==> src/rtl/uart_tx.sv <==
// -----------------------------------------------------------------------------
// uart_tx : UART serial transmitter.
//
// Serialises one byte per request as: start bit (0), 8 data bits LSB first,
// optional parity bit, one stop bit (1). A bit lasts `prescale` clocks, with
// prescale = 0 meaning 64 clocks, because the 6-bit edge counter wraps.
//
// Optional feature macro: UART_TX_PARITY_EN
//   defined   : PARITY state present; PAR_EN / PAR_TYP honoured.
//   undefined : no parity logic; PAR_EN / PAR_TYP are ignored and every
//               frame is 10 bits long.
//
// Ports
//   clk         in   system clock
//   rst         in   synchronous, active-high reset
//   data_in     in   byte to transmit (captured on acceptance)
//   data_valid  in   transmit request, accepted when busy = 0
//   PAR_EN      in   parity enable (captured on acceptance)
//   PAR_TYP     in   parity type, 0 = even, 1 = odd (captured on acceptance)
//   prescale    in   clocks per bit, 0 -> 64 (captured on acceptance)
//   tx_out      out  serial line, registered, idles high
//   busy        out  frame in progress, registered
//   tx_done     out  one-cycle pulse in the first idle cycle after a frame
// -----------------------------------------------------------------------------
module uart_tx #(
  parameter int DATA_WIDTH = 8
) (
  input  logic                  clk,
  input  logic                  rst,
  input  logic [DATA_WIDTH-1:0] data_in,
  input  logic                  data_valid,
  input  logic                  PAR_EN,
  input  logic                  PAR_TYP,
  input  logic [5:0]            prescale,
  output logic                  tx_out,
  output logic                  busy,
  output logic                  tx_done
);

  typedef enum logic [2:0] {
    S_IDLE,
    S_START,
    S_DATA,
    S_STOP
`ifdef UART_TX_PARITY_EN
    , S_PARITY
`endif
  } state_t;

  state_t                  state_reg, state_next;
  logic [5:0]              edge_cnt_reg, edge_cnt_next;
  logic [2:0]              bit_cnt_reg, bit_cnt_next;
  logic [DATA_WIDTH-1:0]   data_reg, data_next;
  logic [5:0]              prescale_reg, prescale_next;
  logic                    tx_out_reg, tx_out_next;
  logic                    busy_reg, busy_next;
  logic                    tx_done_reg, tx_done_next;

  // Last clock of the current bit: the incremented edge count hits the
  // captured prescale. With prescale = 0 this happens when 63 wraps to 0.
  logic [5:0]              edge_inc;
  logic                    bit_end;

  assign edge_inc = edge_cnt_reg + 6'd1;
  assign bit_end  = (edge_inc == prescale_reg);

`ifdef UART_TX_PARITY_EN
  logic par_en_reg, par_en_next;
  logic par_typ_reg, par_typ_next;
  logic parity_bit;

  // XOR of the data bits gives even parity; PAR_TYP = 1 flips it to odd.
  assign parity_bit = (^data_reg) ^ par_typ_reg;
`else
  // Parity inputs are part of the port list in every build but have no
  // function without the parity feature.
  logic unused_par_inputs;
  assign unused_par_inputs = PAR_EN ^ PAR_TYP;
`endif

  // ---------------------------------------------------------------------------
  // State and datapath registers
  // ---------------------------------------------------------------------------
  always_ff @(posedge clk) begin
    if (rst) begin
      state_reg    <= S_IDLE;
      edge_cnt_reg <= '0;
      bit_cnt_reg  <= '0;
      data_reg     <= '0;
      prescale_reg <= '0;
      tx_out_reg   <= 1'b1;
      busy_reg     <= 1'b0;
      tx_done_reg  <= 1'b0;
    end else begin
      state_reg    <= state_next;
      edge_cnt_reg <= edge_cnt_next;
      bit_cnt_reg  <= bit_cnt_next;
      data_reg     <= data_next;
      prescale_reg <= prescale_next;
      tx_out_reg   <= tx_out_next;
      busy_reg     <= busy_next;
      tx_done_reg  <= tx_done_next;
    end
  end

`ifdef UART_TX_PARITY_EN
  always_ff @(posedge clk) begin
    if (rst) begin
      par_en_reg  <= 1'b0;
      par_typ_reg <= 1'b0;
    end else begin
      par_en_reg  <= par_en_next;
      par_typ_reg <= par_typ_next;
    end
  end
`endif

  // ---------------------------------------------------------------------------
  // Next-state logic
  // ---------------------------------------------------------------------------
  always_comb begin
    state_next    = state_reg;
    edge_cnt_next = edge_cnt_reg;
    bit_cnt_next  = bit_cnt_reg;
    data_next     = data_reg;
    prescale_next = prescale_reg;
    tx_done_next  = 1'b0;
`ifdef UART_TX_PARITY_EN
    par_en_next   = par_en_reg;
    par_typ_next  = par_typ_reg;
`endif

    case (state_reg)
      S_IDLE: begin
        if (data_valid) begin
          data_next     = data_in;
          prescale_next = prescale;
`ifdef UART_TX_PARITY_EN
          par_en_next   = PAR_EN;
          par_typ_next  = PAR_TYP;
`endif
          edge_cnt_next = '0;
          bit_cnt_next  = '0;
          state_next    = S_START;
        end
      end

      S_START: begin
        if (bit_end) begin
          edge_cnt_next = '0;
          bit_cnt_next  = '0;
          state_next    = S_DATA;
        end else begin
          edge_cnt_next = edge_inc;
        end
      end

      S_DATA: begin
        if (bit_end) begin
          edge_cnt_next = '0;
          if (bit_cnt_reg == 3'd7) begin
`ifdef UART_TX_PARITY_EN
            state_next = par_en_reg ? S_PARITY : S_STOP;
`else
            state_next = S_STOP;
`endif
          end else begin
            bit_cnt_next = bit_cnt_reg + 3'd1;
          end
        end else begin
          edge_cnt_next = edge_inc;
        end
      end

`ifdef UART_TX_PARITY_EN
      S_PARITY: begin
        if (bit_end) begin
          edge_cnt_next = '0;
          state_next    = S_STOP;
        end else begin
          edge_cnt_next = edge_inc;
        end
      end
`endif

      S_STOP: begin
        if (bit_end) begin
          edge_cnt_next = '0;
          bit_cnt_next  = '0;
          tx_done_next  = 1'b1;
          state_next    = S_IDLE;
        end else begin
          edge_cnt_next = edge_inc;
        end
      end

      default: begin
        edge_cnt_next = '0;
        bit_cnt_next  = '0;
        state_next    = S_IDLE;
      end
    endcase
  end

  // ---------------------------------------------------------------------------
  // Output decode from the state being entered, so the registered line level
  // changes on the same edge as the state register.
  // ---------------------------------------------------------------------------
  always_comb begin
    tx_out_next = 1'b1;
    busy_next   = (state_next != S_IDLE);
    case (state_next)
      S_START:  tx_out_next = 1'b0;
      S_DATA:   tx_out_next = data_next[bit_cnt_next];
`ifdef UART_TX_PARITY_EN
      S_PARITY: tx_out_next = parity_bit;
`endif
      default:  tx_out_next = 1'b1;
    endcase
  end

  assign tx_out  = tx_out_reg;
  assign busy    = busy_reg;
  assign tx_done = tx_done_reg;

endmodule
==> config.mk <==
export PLATFORM = asap7
export DESIGN_NAME = uart_tx
export DESIGN_NICKNAME = d
export VERILOG_FILES = /design/src/rtl/uart_tx.sv
export SDC_FILE = /design/constraint.sdc
export NUM_CORES = 1
export LEC_CHECK = 0
export BUFFER_PORTS_ARGS = -buffer_cell BUFx2_ASAP7_75t_R
export CAP_MARGIN = 10
export CORE_MARGIN = 1
export CORE_UTILIZATION = 62
export CORNER = TC
export CTS_CLUSTER_DIAMETER = 20
export DETAILED_ROUTE_END_ITERATION = 8
export PLACE_DENSITY = 0.85
export SLEW_MARGIN = 20
export SYNTH_ARGS = -nofsm -noshare
export SYNTH_HDL_FRONTEND = slang
export SYNTH_SLANG_ARGS = --single-unit
==> constraint.sdc <==
# times in ps, capacitances in fF
create_clock -name clk -period 525 [get_ports clk]
set_input_delay 26.25 -clock clk [delete_from_list [all_inputs] [get_ports clk]]
set_output_delay 26.25 -clock clk [all_outputs]
set_load 2 [all_outputs]
-- Yosys cells after proc, flatten, opt, wreduce, memory -nomap -nowiden
Cells that the tools add are included.
- flip-flop bits (word level): 29
- bits in latches: 0
- RAM bits: 0
- ROM bits: 0
- input port bits: 19
- output and inout port bits: 3
- word-level logic and storage cells: 46
- memories: 0
- add/sub/neg operators: 2
- multiply operators: 0
- divide/modulo/power cells: 0
- $lt $le $gt $ge: 1
- eq/ne operators: 8
- shift operators: 0
- multiplexer cells: 20
- bitwise operators: 1
- reduce and logical (&&, ||, !) cells: 6
- operator list (cell ; number):
    3-bit 2-to-1 mux ; 9
    8-bit 2-to-1 mux ; 2
    6-bit 2-to-1 mux ; 2
    3-bit case mux with 4 select lines ; 1
    6-bit case mux with 2 select lines ; 1
    3-bit by 2-bit == test with 1-bit output, second input constant ; 3
    3-bit case mux with 3 select lines ; 1
    6-bit by 1-bit adder with 6-bit output, second input constant ; 1
    3-bit by 1-bit == test with 1-bit output, second input constant ; 2
    6-bit == test ; 1
    3-bit by 4-bit less-than comparator with 1-bit output, second input constant ; 1
    2-bit OR reduction ; 2
    3-bit by 1-bit adder with 3-bit output, second input constant ; 1
    1-bit binary-select mux with 3-bit select ; 1
    3-bit == test, second input constant ; 1
    3-bit logical NOT ; 1
    3-bit nonzero test ; 1
    3-bit OR reduction ; 1
    1-bit 2-to-1 mux ; 2
    2-bit != test, second input constant ; 1
    1-bit case mux with 2 select lines ; 1
    2-bit AND reduction ; 1
    1-bit inverter ; 1

-- Longest topological paths before layout
Gate-level depths: netlist (run 1).
- word-level depth: 7
- gate-level depth with buffers: 9
- mapped depth without buffers: 8

-- Least setup slack after synthesis (run 1)
Ideal clock, no wire load.
- path type: register -> register
- from: reg edge_cnt_reg[2]
- to: reg tx_out_reg, in the netlist tx_out
- library setup time: 6.5 ps
- arrival: 360.6 ps
- required time: 518.5 ps
- path slack: 158.0 ps
- cell stages (with the launch flop): 10
- path through: DFFHQNx1 > BUFx6f > OR5x1 > XNOR2x1 > OR3x1 > OR5x1 > AO32x1 > AO31x2 > OA21x2 > AO221x2
- word-level cells in the longest chain between the ends: 7
- ends and longest elaborated chain (element ; line ; RTL):
    start: declaration ; 51 ; logic [5:0] edge_cnt_reg, edge_cnt_next;
    start signal: assignment ; 96 ; edge_cnt_reg <= edge_cnt_next;
    6-bit by 1-bit adder with 6-bit output * ; 64 ; assign edge_inc = edge_cnt_reg + 6'd1;
    6-bit == test * ; 65 ; assign bit_end = (edge_inc == prescale_reg);
    3-bit 2-to-1 mux, on equally long branches ; 159, 149, 187 ;
    3-bit case mux with 3 select lines ; 133 ; case (state_reg)
    1-bit binary-select mux with 3-bit select ; 214 ; S_DATA: tx_out_next = data_next[bit_cnt_next];
    1-bit 2-to-1 mux (implied by the code) ; 214 ;
    1-bit case mux with 2 select lines * ; 212 ; case (state_next)
    end signal: assignment ; 100 ; tx_out_reg <= tx_out_next;
    end: declaration ; 55 ; logic tx_out_reg, tx_out_next;
Every way passes the cells marked *; elsewhere a longest branch is shown, timed or not. The select of a mux whose other input is x is not followed.
A chain may end at the register's enable or synchronous reset.

-- Worst setup path in the final report (run 1)
- from: reg edge_cnt_reg[0]
- to: reg tx_out_reg, in the netlist tx_out
Same word-level chain as after synthesis.

==> impl_metrics.ini, run 1 <==
[setup_path]
crit_path_end_kind = register
max_stage_delay_ps = 90
reg2reg_to = tx_out$_SDFF_PP1_
cp_top_family = simple AND/OR/NAND/NOR gates
cp_cell_sequence = OR5x1, XNOR2x1, OR3x1, OR5x1, AO32x1, AO31x2, OA21x2, AO221x2
rrSetupSlack_ps = 128
crit_cells = 8
reg2reg_depth = 8
critPathMaxFanout = 9
cp.required_ps = 582
critPathLaunchType = register
arrival_ps = 454
worstSetupPathType = register to register
crit_path_top_delay_cell = DFFHQNx1
timing.rr.start = edge_cnt_reg[0]$_SDFFE_PP0P_
crit_buf_inv = 0
crit_top_cell = OR5x1

[drt]
antenna_left = 0
dr_total_vias = 1710
drtPass1Iterations = 2
post_drt_via_cell_ratio = 6.73
drt_iter0_drc = 37
wl_per_cell_um = 1.61
drc = 0
routed_wl_um = 410

[sta]
finalSetupViolations = 0
tns_ps = 0
max_freq_mhz = 2520
min_period_ps = 397
rsz0062_at_grt = false
fin_skew_ps = 5.44
whs_ps = 4.51
hold_viol_final = 0
setup_slack_ps = 128
slew_violations = 0
max-slew-margin-rel_pct = 67.8
min_period_over_period_pct = 75.5
worst_pin_slew_ps = 103

[finish]
fin_util_pct = 73.4
final_nets = 230
drive_gt1_share_pct = 41.4
largest_reg_flops = 8
final-instance-count-excl-fill = 254
diodes = 0
area_growth_syn_to_layout_pct = 12.1
mostFrequentLayoutCells = BUFx2, DFFHQNx1, INVx1, OR3x1, OA211x2
final_common_cell = BUFx2

[clock_tree]
clk_latency_ps = 53
cts_tree = built
ctsLongestPathBuffers = 2
cts_made_buffers = 3
cts_setup_buffers = 0
hold_buffers = 9
cts-root-buf = BUFx2
clk_pin_slew_worst_paths_ps = 48
cts_resized = 0
cts_max_level = 1
cts.sinks = 28

[run]
maxCapViolations = 0

[power_and_ir_drop]
ir_worst_vdd_v = 0.00222
switching_share_pct = 31.2
p_leak_nw = 22.0
p_sw_mw = 0.0458
pwr-share-seq_pct = 50.3
p_per_area_mw_per_mm2 = 5410
comb_power_share_pct = 30.1
clkPwrFrac_pct = 19.5
intPower_mw = 0.101

[floorplanning]
initial_utilization_pct = 65.5
row_count = 22
die-width_um = 8.24
pin_count = 22
dieArea_um2 = 67.9
core_area_um2 = 36.9
die_y_um = 8.24

[worst_hold_path]
holdPathStages = 3
min_from = data_in[2]
hold_path_class = primary input to register
hold_end = data_reg[2]$_SDFF_PP0_

[logic_synthesis]
syn-num-nets = 205
syn_area_per_cell_um2 = 0.130
synth_cell_type_count = 30
synth-simple-area-share_pct = 26.0
synth_ff_type = DFFHQNx1
synth_top_area_share_pct = 33.8
ys_warn_count = 1
synth_xor_xnor_area_share_pct = 7.42
synth_comb_area_leader = simple AND/OR/NAND/NOR gates
synthCells = 186
synth_compound_area_share_pct = 25.6
ys_seq_elements = 28
synthTopCellsByArea = DFFHQNx1, OA211x2, OR3x1
synth_top_area_cell = DFFHQNx1
synthesis.area_um2 = 24.2
synthAdderAreaFrac_pct = 0
async_reset_ff_share_pct = 0
synth-seq-area-share_pct = 33.8

[placed_design]
port_buffers = 19
placed_cells = 241
preCtsSetupSlack_ps = 135
dp_hpwl_um = 306
place_congestion = 0.472

[global_routing]
grt.busiest_layer = M2
grt_pass1_wl_um = 719
use_m4_pct = 2.40
grt_pass1_vias = 1706
grt_max_degree = 29
grt_use_total_pct = 8.02
grtUsagem2_pct = 17.6
globalRoutem3Util_pct = 16.3
grt-ovfl-total = 0

[outcome]
status = completed
Yosys cell counts (2+ instances only):
| cell | n |
|---|---|
| AND2x2 | 8 |
| AND3x1 | 4 |
| AND4x1 | 2 |
| AO21x1 | 8 |
| AO31x2 | 4 |
| AOI21x1 | 6 |
| BUFx2 | 6 |
| BUFx4f | 2 |
| DFFHQNx1 | 28 |
| INVx1 | 21 |
| NAND2x1 | 14 |
| NOR2x1 | 8 |
| NOR3x1 | 2 |
| OA211x2 | 15 |
| OA21x2 | 7 |
| OA31x2 | 2 |
| OAI21x1 | 2 |
| OAI22x1 | 2 |
| OR2x2 | 7 |
| OR3x1 | 16 |
| OR4x1 | 3 |
| OR5x1 | 3 |
| XNOR2x1 | 2 |
| XNOR2x2 | 4 |
| XOR2x2 | 5 |
worst reg2reg max path, stage by stage (launching register included):
cell      delay (ps)
DFFHQNx1          90
OR5x1             63
XNOR2x1           30
OR3x1             42
OR5x1             56
AO32x1            44
AO31x2            26
OA21x2            16
AO221x2           34
through the flow:
step                power (mW)  instance area, um^2
finish                   0.147                 27.1
global placement         0.118                 26.1
floorplan                0.114                 24.2
global route             0.150                 27.1
detailed placement       0.119                 26.1
CTS                      0.146                 27.1
cell families after synthesis:
| family | after synthesis |
|---|---|
| xor+xnor | 11 |
| buf+inv | 30 |
| simple gates | 68 |
| flops | 28 |
| compound gates | 49 |
power by group through the flow:
stage	registers, mW	logic [mW]	clock network, mW
final	0.0738	0.0442	0.0286
after global routing	0.0742	0.0462	0.0299
after CTS	0.0738	0.0440	0.0283
after detailed placement	0.0767	0.0427	0
after global placement	0.0765	0.0419	0
after floorplan	0.0754	0.0388	0
layout make-up:
type / instances / area, um^2
Sequential cell: 28 / 8.16
Tap cell: 44 / 1.28
Timing Repair Buffer: 29 / 2.13
Multi-Input combinational cell: 128 / 14.3
Fill cell: 185 / 9.80
Inverter: 21 / 0.919
Clock buffer: 4 / 0.335
metal layers:
layer / vias to the layer above / routed length (um)
M3: 76 / 205
M2: 929 / 158
M5: 0 / 12
M1: 694 / -
M6: 0 / 0
M4: 11 / 33
M7: - / 0
how the worst max path moves through the flow:
stage,startpoint,end,slack (ps)
global route,edge_cnt_reg[0]$_SDFFE_PP0P_,tx_out$_SDFF_PP1_,120
detailed placement,edge_cnt_reg[0]$_SDFFE_PP0P_,tx_out$_SDFF_PP1_,135
floorplan,edge_cnt_reg[2]$_SDFFE_PP0P_,tx_out$_SDFF_PP1_,158
global placement,edge_cnt_reg[0]$_SDFFE_PP0P_,tx_out$_SDFF_PP1_,139
finish,edge_cnt_reg[0]$_SDFFE_PP0P_,tx_out$_SDFF_PP1_,128
CTS,edge_cnt_reg[0]$_SDFFE_PP0P_,tx_out$_SDFF_PP1_,130
No activity file was read; power rests on OpenSTA's default activity.
==> inputs of run 2 (changes only) <==
--- a/config.mk
+++ b/config.mk
@@ -8,11 +8,11 @@
 export BUFFER_PORTS_ARGS = -buffer_cell BUFx2_ASAP7_75t_R
 export CAP_MARGIN = 10
 export CORE_MARGIN = 1
-export CORE_UTILIZATION = 62
+export CORE_UTILIZATION = 58
 export CORNER = TC
 export CTS_CLUSTER_DIAMETER = 20
 export DETAILED_ROUTE_END_ITERATION = 8
-export PLACE_DENSITY = 0.85
+export PLACE_DENSITY = 0.81
 export SLEW_MARGIN = 20
 export SYNTH_ARGS = -nofsm -noshare
 export SYNTH_HDL_FRONTEND = slang
==> constraint.sdc (replaced) <==
# times in ps, capacitances in fF
create_clock -name clk -period 405 [get_ports clk]
set_input_delay 20.25 -clock clk [delete_from_list [all_inputs] [get_ports clk]]
set_output_delay 20.25 -clock clk [all_outputs]
set_load 2 [all_outputs]
==> run 2 against run 1 <==
Sequential share of layout area shrank 0.54 points. Worst hold slack got worse by 4.0 ps. Routed wire length up 0.24%. Clock-buffer cell count unchanged. Sequential cell count did not move. Setup slack lost 110 ps. First-iteration DRC count increased by 43%. Highest routed layer unchanged.
==> impl_metrics.ini, run 2 (synthesis results as in run 1) <==
[setup_path]
rrSetupSlack_ps = 20
timing.rr.start = edge_cnt_reg[3]$_SDFFE_PP0P_
arrival_ps = 439
cp_top_family = simple AND/OR/NAND/NOR gates
max_stage_delay_ps = 76
critPathLaunchType = register
crit_buf_inv = 0
cp_cell_sequence = OR5x1, XNOR2x1, OR3x1, OR5x1, AO32x1, AO31x2, OA21x2, AO221x2
crit_path_end_kind = register
crit_top_cell = OR5x1
cp.required_ps = 459
critPathMaxFanout = 5
crit_path_top_delay_cell = DFFHQNx1
worstSetupPathType = register to register
startpoint = edge_cnt_reg[3]$_SDFFE_PP0P_

[floorplanning]
initial_utilization_pct = 60.5
row_count = 23
die-width_um = 8.45
core_area_um2 = 39.9
dieArea_um2 = 71.5
pin_count = 22
die_y_um = 8.45

[drt]
drc = 0
drtPass1Iterations = 4
drt_iter0_drc = 53
dr_total_vias = 1695
routed_wl_um = 411
post_drt_via_cell_ratio = 6.49
antenna_left = 0
wl_per_cell_um = 1.57

[sta]
min_period_over_period_pct = 95.0
min_period_ps = 385
rsz0062_at_grt = false
max-slew-margin-rel_pct = 67.7
slew_violations = 0
hold_viol_final = 0
worst_pin_slew_ps = 103
max_freq_mhz = 2600
tns_ps = 0
fin_skew_ps = 5.92
finalSetupViolations = 0

[placed_design]
place_congestion = 0.506
dp_hpwl_um = 311
port_buffers = 19

[finish]
mostFrequentLayoutCells = BUFx2, DFFHQNx1, INVx1, OR3x1, OA211x2
seqCellArea_um2 = 8.16
area_growth_syn_to_layout_pct = 14.2
drive_gt1_share_pct = 42.8
multi_input_area_um2 = 14.3
final_common_cell = BUFx2
diodes = 0
fill_cells = 200
final_nets = 235
largest_reg_flops = 8

[clock_tree]
cts_tree = built
cts.sinks = 28
cts_max_level = 1
clk_latency_ps = 53
ctsLongestPathBuffers = 2
cts_made_buffers = 3
cts-root-buf = BUFx2
clk_pin_slew_worst_paths_ps = 49
cts_setup_buffers = 0
hold_buffers = 9
cts_resized = 0

[worst_hold_path]
hold_path_class = primary input to register
min_from = data_in[0]

[outcome]
status = completed

[power_and_ir_drop]
comb_power_share_pct = 31.3
pwr-share-seq_pct = 49.6
clkPwrFrac_pct = 19.1
intPower_mw = 0.132
p_leak_nw = 22.8
finalPower_mw = 0.191
p_per_area_mw_per_mm2 = 6930
ir_worst_vdd_v = 0.00257
switching_share_pct = 30.9
p_sw_mw = 0.0591

[global_routing]
grt_pass1_wl_um = 685
grt_pass1_vias = 1603
grt_max_degree = 19
globalRoutem3Util_pct = 15.7
grtUsagem2_pct = 16.7
grt-ovfl-total = 0
grt.busiest_layer = M2
use_m4_pct = 2.46
grt_use_total_pct = 7.51

[run]
maxCapViolations = 0
==> run 2: changes by cell type in the layout (fill, tap and decap cells not counted), sizes merged <==
cell / before / now
BUF: 33 / 38
==> run 2: metal layers <==
layer  wire length [um]  share of wire (%)
M7                    0                  0
M5                    6                1.5
M3                  209                 51
M4                   40                9.7
M2                  154                 37
M6                    0                  0
==> run 2: tightest hold or removal path, cell delays in order <==
cell,delay [ps]
BUFx2,15
OR2x2,22
AND3x1,16
==> run 2: path summary, 6_finish.rpt <==
check                                              end  depth (start not counted)
worst max register to register       tx_out$_SDFF_PP1_                          8
worst max-delay path                 tx_out$_SDFF_PP1_                          8
worst min-delay path            data_reg[0]$_SDFF_PP0_                          3
worst min register to register  data_reg[0]$_SDFF_PP0_                          2
==> run 2: stage by stage <==
step | setup WS (ps) | cell area [um^2] | hold WS, ps | utilization (%) | std cells
2_1_floorplan | 37.9 | 24.2 | 39.7 | - | 186
3_3_place_gp | 32.3 | 26.6 | 55.1 | 66.6 | 248
3_5_place_dp | 28.7 | 26.6 | 56.0 | 66.6 | 248
4_1_cts | 22.5 | 27.6 | 0.0434 | 69.1 | 261
5_1_grt | 15.1 | 27.6 | 0.305 | 69.1 | 261
6_report | 20.4 | 27.6 | 0.518 | 69.1 | 261
==> run 2: layout make-up <==
cell class	count	share of cell area (%)
clock buffer	4	1.22
sequential	28	29.6
inverter	21	3.33
timing repair buffer	34	9.30
multi-input combinational	128	51.7
tap	46	4.86
==> run 2: power by group through the flow <==
| stage | combinational, mW | sequential, mW | clock [mW] |
|---|---|---|---|
| 6_report | 0.0599 | 0.0948 | 0.0365 |
| 5_1_grt | 0.0625 | 0.0952 | 0.0384 |
| 4_1_cts | 0.0597 | 0.0948 | 0.0368 |
| 3_5_place_dp | 0.0580 | 0.0986 | 0 |
| 3_3_place_gp | 0.0572 | 0.0984 | 0 |
| 2_1_floorplan | 0.0503 | 0.0977 | 0 |
==> inputs of run 3 (changes only) <==
--- a/config.mk
+++ b/config.mk
@@ -8,11 +8,11 @@
 export BUFFER_PORTS_ARGS = -buffer_cell BUFx2_ASAP7_75t_R
 export CAP_MARGIN = 10
 export CORE_MARGIN = 1
-export CORE_UTILIZATION = 58
+export CORE_UTILIZATION = 45
 export CORNER = TC
 export CTS_CLUSTER_DIAMETER = 20
 export DETAILED_ROUTE_END_ITERATION = 8
-export PLACE_DENSITY = 0.81
+export PLACE_DENSITY = 0.66
 export SLEW_MARGIN = 20
 export SYNTH_ARGS = -nofsm -noshare
 export SYNTH_HDL_FRONTEND = slang
==> run 3 against run 2 <==
Non-clock buffer count increased by 1. Clock power grew 1%. Global-route usage decreased by 1.4 points. Final cell count increased by 2.7%. Highest routed layer unchanged.
==> impl_metrics.ini, run 3 (synthesis results as in run 1) <==
[finish]
final_common_cell = BUFx2
final_nets = 236
final-instance-count-excl-fill = 268
final_area_um2 = 27.8
diodes = 0
drive_gt1_share_pct = 43.1
area_growth_syn_to_layout_pct = 15.1
mostFrequentLayoutCells = BUFx2, DFFHQNx1, INVx1, OR3x1, OA211x2
largest_reg_flops = 8

[power_and_ir_drop]
pwr-share-seq_pct = 49.6
comb_power_share_pct = 31.1
clkPwrFrac_pct = 19.3
p_per_area_mw_per_mm2 = 6880
ir_worst_vdd_v = 0.00161
switching_share_pct = 31.1
p_sw_mw = 0.0594
intPower_mw = 0.132
p_leak_nw = 22.9
finalPower_mw = 0.191

[drt]
drc = 0
post_drt_via_cell_ratio = 6.34
wl_per_cell_um = 1.56
routed_wl_um = 419
drt_iter0_drc = 31
dr_total_vias = 1698
antenna_left = 0
drtPass1Iterations = 4

[setup_path]
critPathLaunchType = register
reg2reg_depth = 8
crit_path_end_kind = register
rrSetupSlack_ps = 21
reg2reg_to = tx_out$_SDFF_PP1_
timing.rr.start = edge_cnt_reg[3]$_SDFFE_PP0P_
arrival_ps = 440
worstSetupPathType = register to register
cp.required_ps = 460
critPathMaxFanout = 5

[global_routing]
grt_max_degree = 29
grt_pass1_vias = 1569
grt-ovfl-total = 0
grt_use_total_pct = 6.12
grt_pass1_wl_um = 686

[floorplanning]
row_count = 26
initial_utilization_pct = 47.2
pin_count = 22
core_area_um2 = 51.2
dieArea_um2 = 87.0
die_y_um = 9.33
die-width_um = 9.33

[sta]
min_period_over_period_pct = 94.9
finalSetupViolations = 0
slew_violations = 0
max_freq_mhz = 2600
tns_ps = 0
fin_skew_ps = 5.25
max-slew-margin-rel_pct = 66.6
min_period_ps = 384
worst_pin_slew_ps = 107
rsz0062_at_grt = false
hold_viol_final = 0

[clock_tree]
cts_made_buffers = 3
ctsLongestPathBuffers = 2
cts-root-buf = BUFx2
cts_resized = 0
cts_max_level = 1
cts.sinks = 28
cts_tree = built
clk_latency_ps = 53
clk_pin_slew_worst_paths_ps = 48

[run]
maxCapViolations = 0

[placed_design]
placed_cell_area_um2 = 26.7
place_congestion = 0.512
port_buffers = 19
placed_cells = 253
dp_hpwl_um = 310

[worst_hold_path]
hold_end = edge_cnt_reg[3]$_SDFFE_PP0P_
min_from = rst
hold_path_class = primary input to register
holdPathStages = 3

[outcome]
status = completed
-- run 3: worst max-delay path by stage --
stage / startpoint / endpoint / depth (start not counted) / slack (ps)
after floorplan: edge_cnt_reg[2]$_SDFFE_PP0P_ / tx_out$_SDFF_PP1_ / 9 / 38
final: edge_cnt_reg[3]$_SDFFE_PP0P_ / tx_out$_SDFF_PP1_ / 8 / 21
after CTS: edge_cnt_reg[3]$_SDFFE_PP0P_ / tx_out$_SDFF_PP1_ / 8 / 23
after global placement: edge_cnt_reg[3]$_SDFFE_PP0P_ / tx_out$_SDFF_PP1_ / 8 / 31
after global routing: edge_cnt_reg[3]$_SDFFE_PP0P_ / tx_out$_SDFF_PP1_ / 8 / 16
after detailed placement: edge_cnt_reg[3]$_SDFFE_PP0P_ / tx_out$_SDFF_PP1_ / 8 / 27
-- run 3: layer usage --
layer	track usage [%]	part of all wire [%]	wire length, um	up-vias
M4	2.02	6.9	29	12
M3	12.3	48	203	65
M1	-	-	-	706
M5	1.86	2.6	11	0
M7	0	0	0	-
M2	13.6	42	175	915
M6	0	0	0	0
-- run 3: repair_timing --
item	in CTS	in global routing
setup buffers	0	0
endpoints found under the hold margin	17	0
hold buffers	11	0
-- run 3: area by class of cell --
| class | count | area [um^2] |
|---|---|---|
| tap | 52 | 1.52 |
| fill | 280 | 23.4 |
| timing repair buffer | 35 | 2.62 |
| inverter | 21 | 0.919 |
| clock buffer | 4 | 0.335 |
| sequential | 28 | 8.16 |
| multi-input combinational | 128 | 14.3 |
-- run 3: stage by stage --
step	worst slack, ps	hold WS, ps	utilization, %
5_1_grt	16.2	4.10	54.4
3_3_place_gp	31.2	56.1	52.1
4_1_cts	22.8	7.09	54.4
6_report	20.6	7.70	54.4
3_5_place_dp	27.2	56.1	52.1
2_1_floorplan	37.9	39.7	-
-- run 3: power by group through the flow --
stage               logic [mW]  registers, mW  clock network, mW
floorplan               0.0503         0.0977                  0
global placement        0.0571         0.0985                  0
detailed placement      0.0577         0.0987                  0
CTS                     0.0597         0.0949             0.0376
global route            0.0624         0.0953             0.0402
finish                  0.0595         0.0948             0.0370
-- run 3: critical path, stage by stage, from the launching register on --
cell and delay (ps):
DFFHQNx1 76, OR5x1 62, XNOR2x1 30, OR3x1 42
OR5x1 56, AO32x1 44, AO31x2 25, OA21x2 16
AO221x2 34
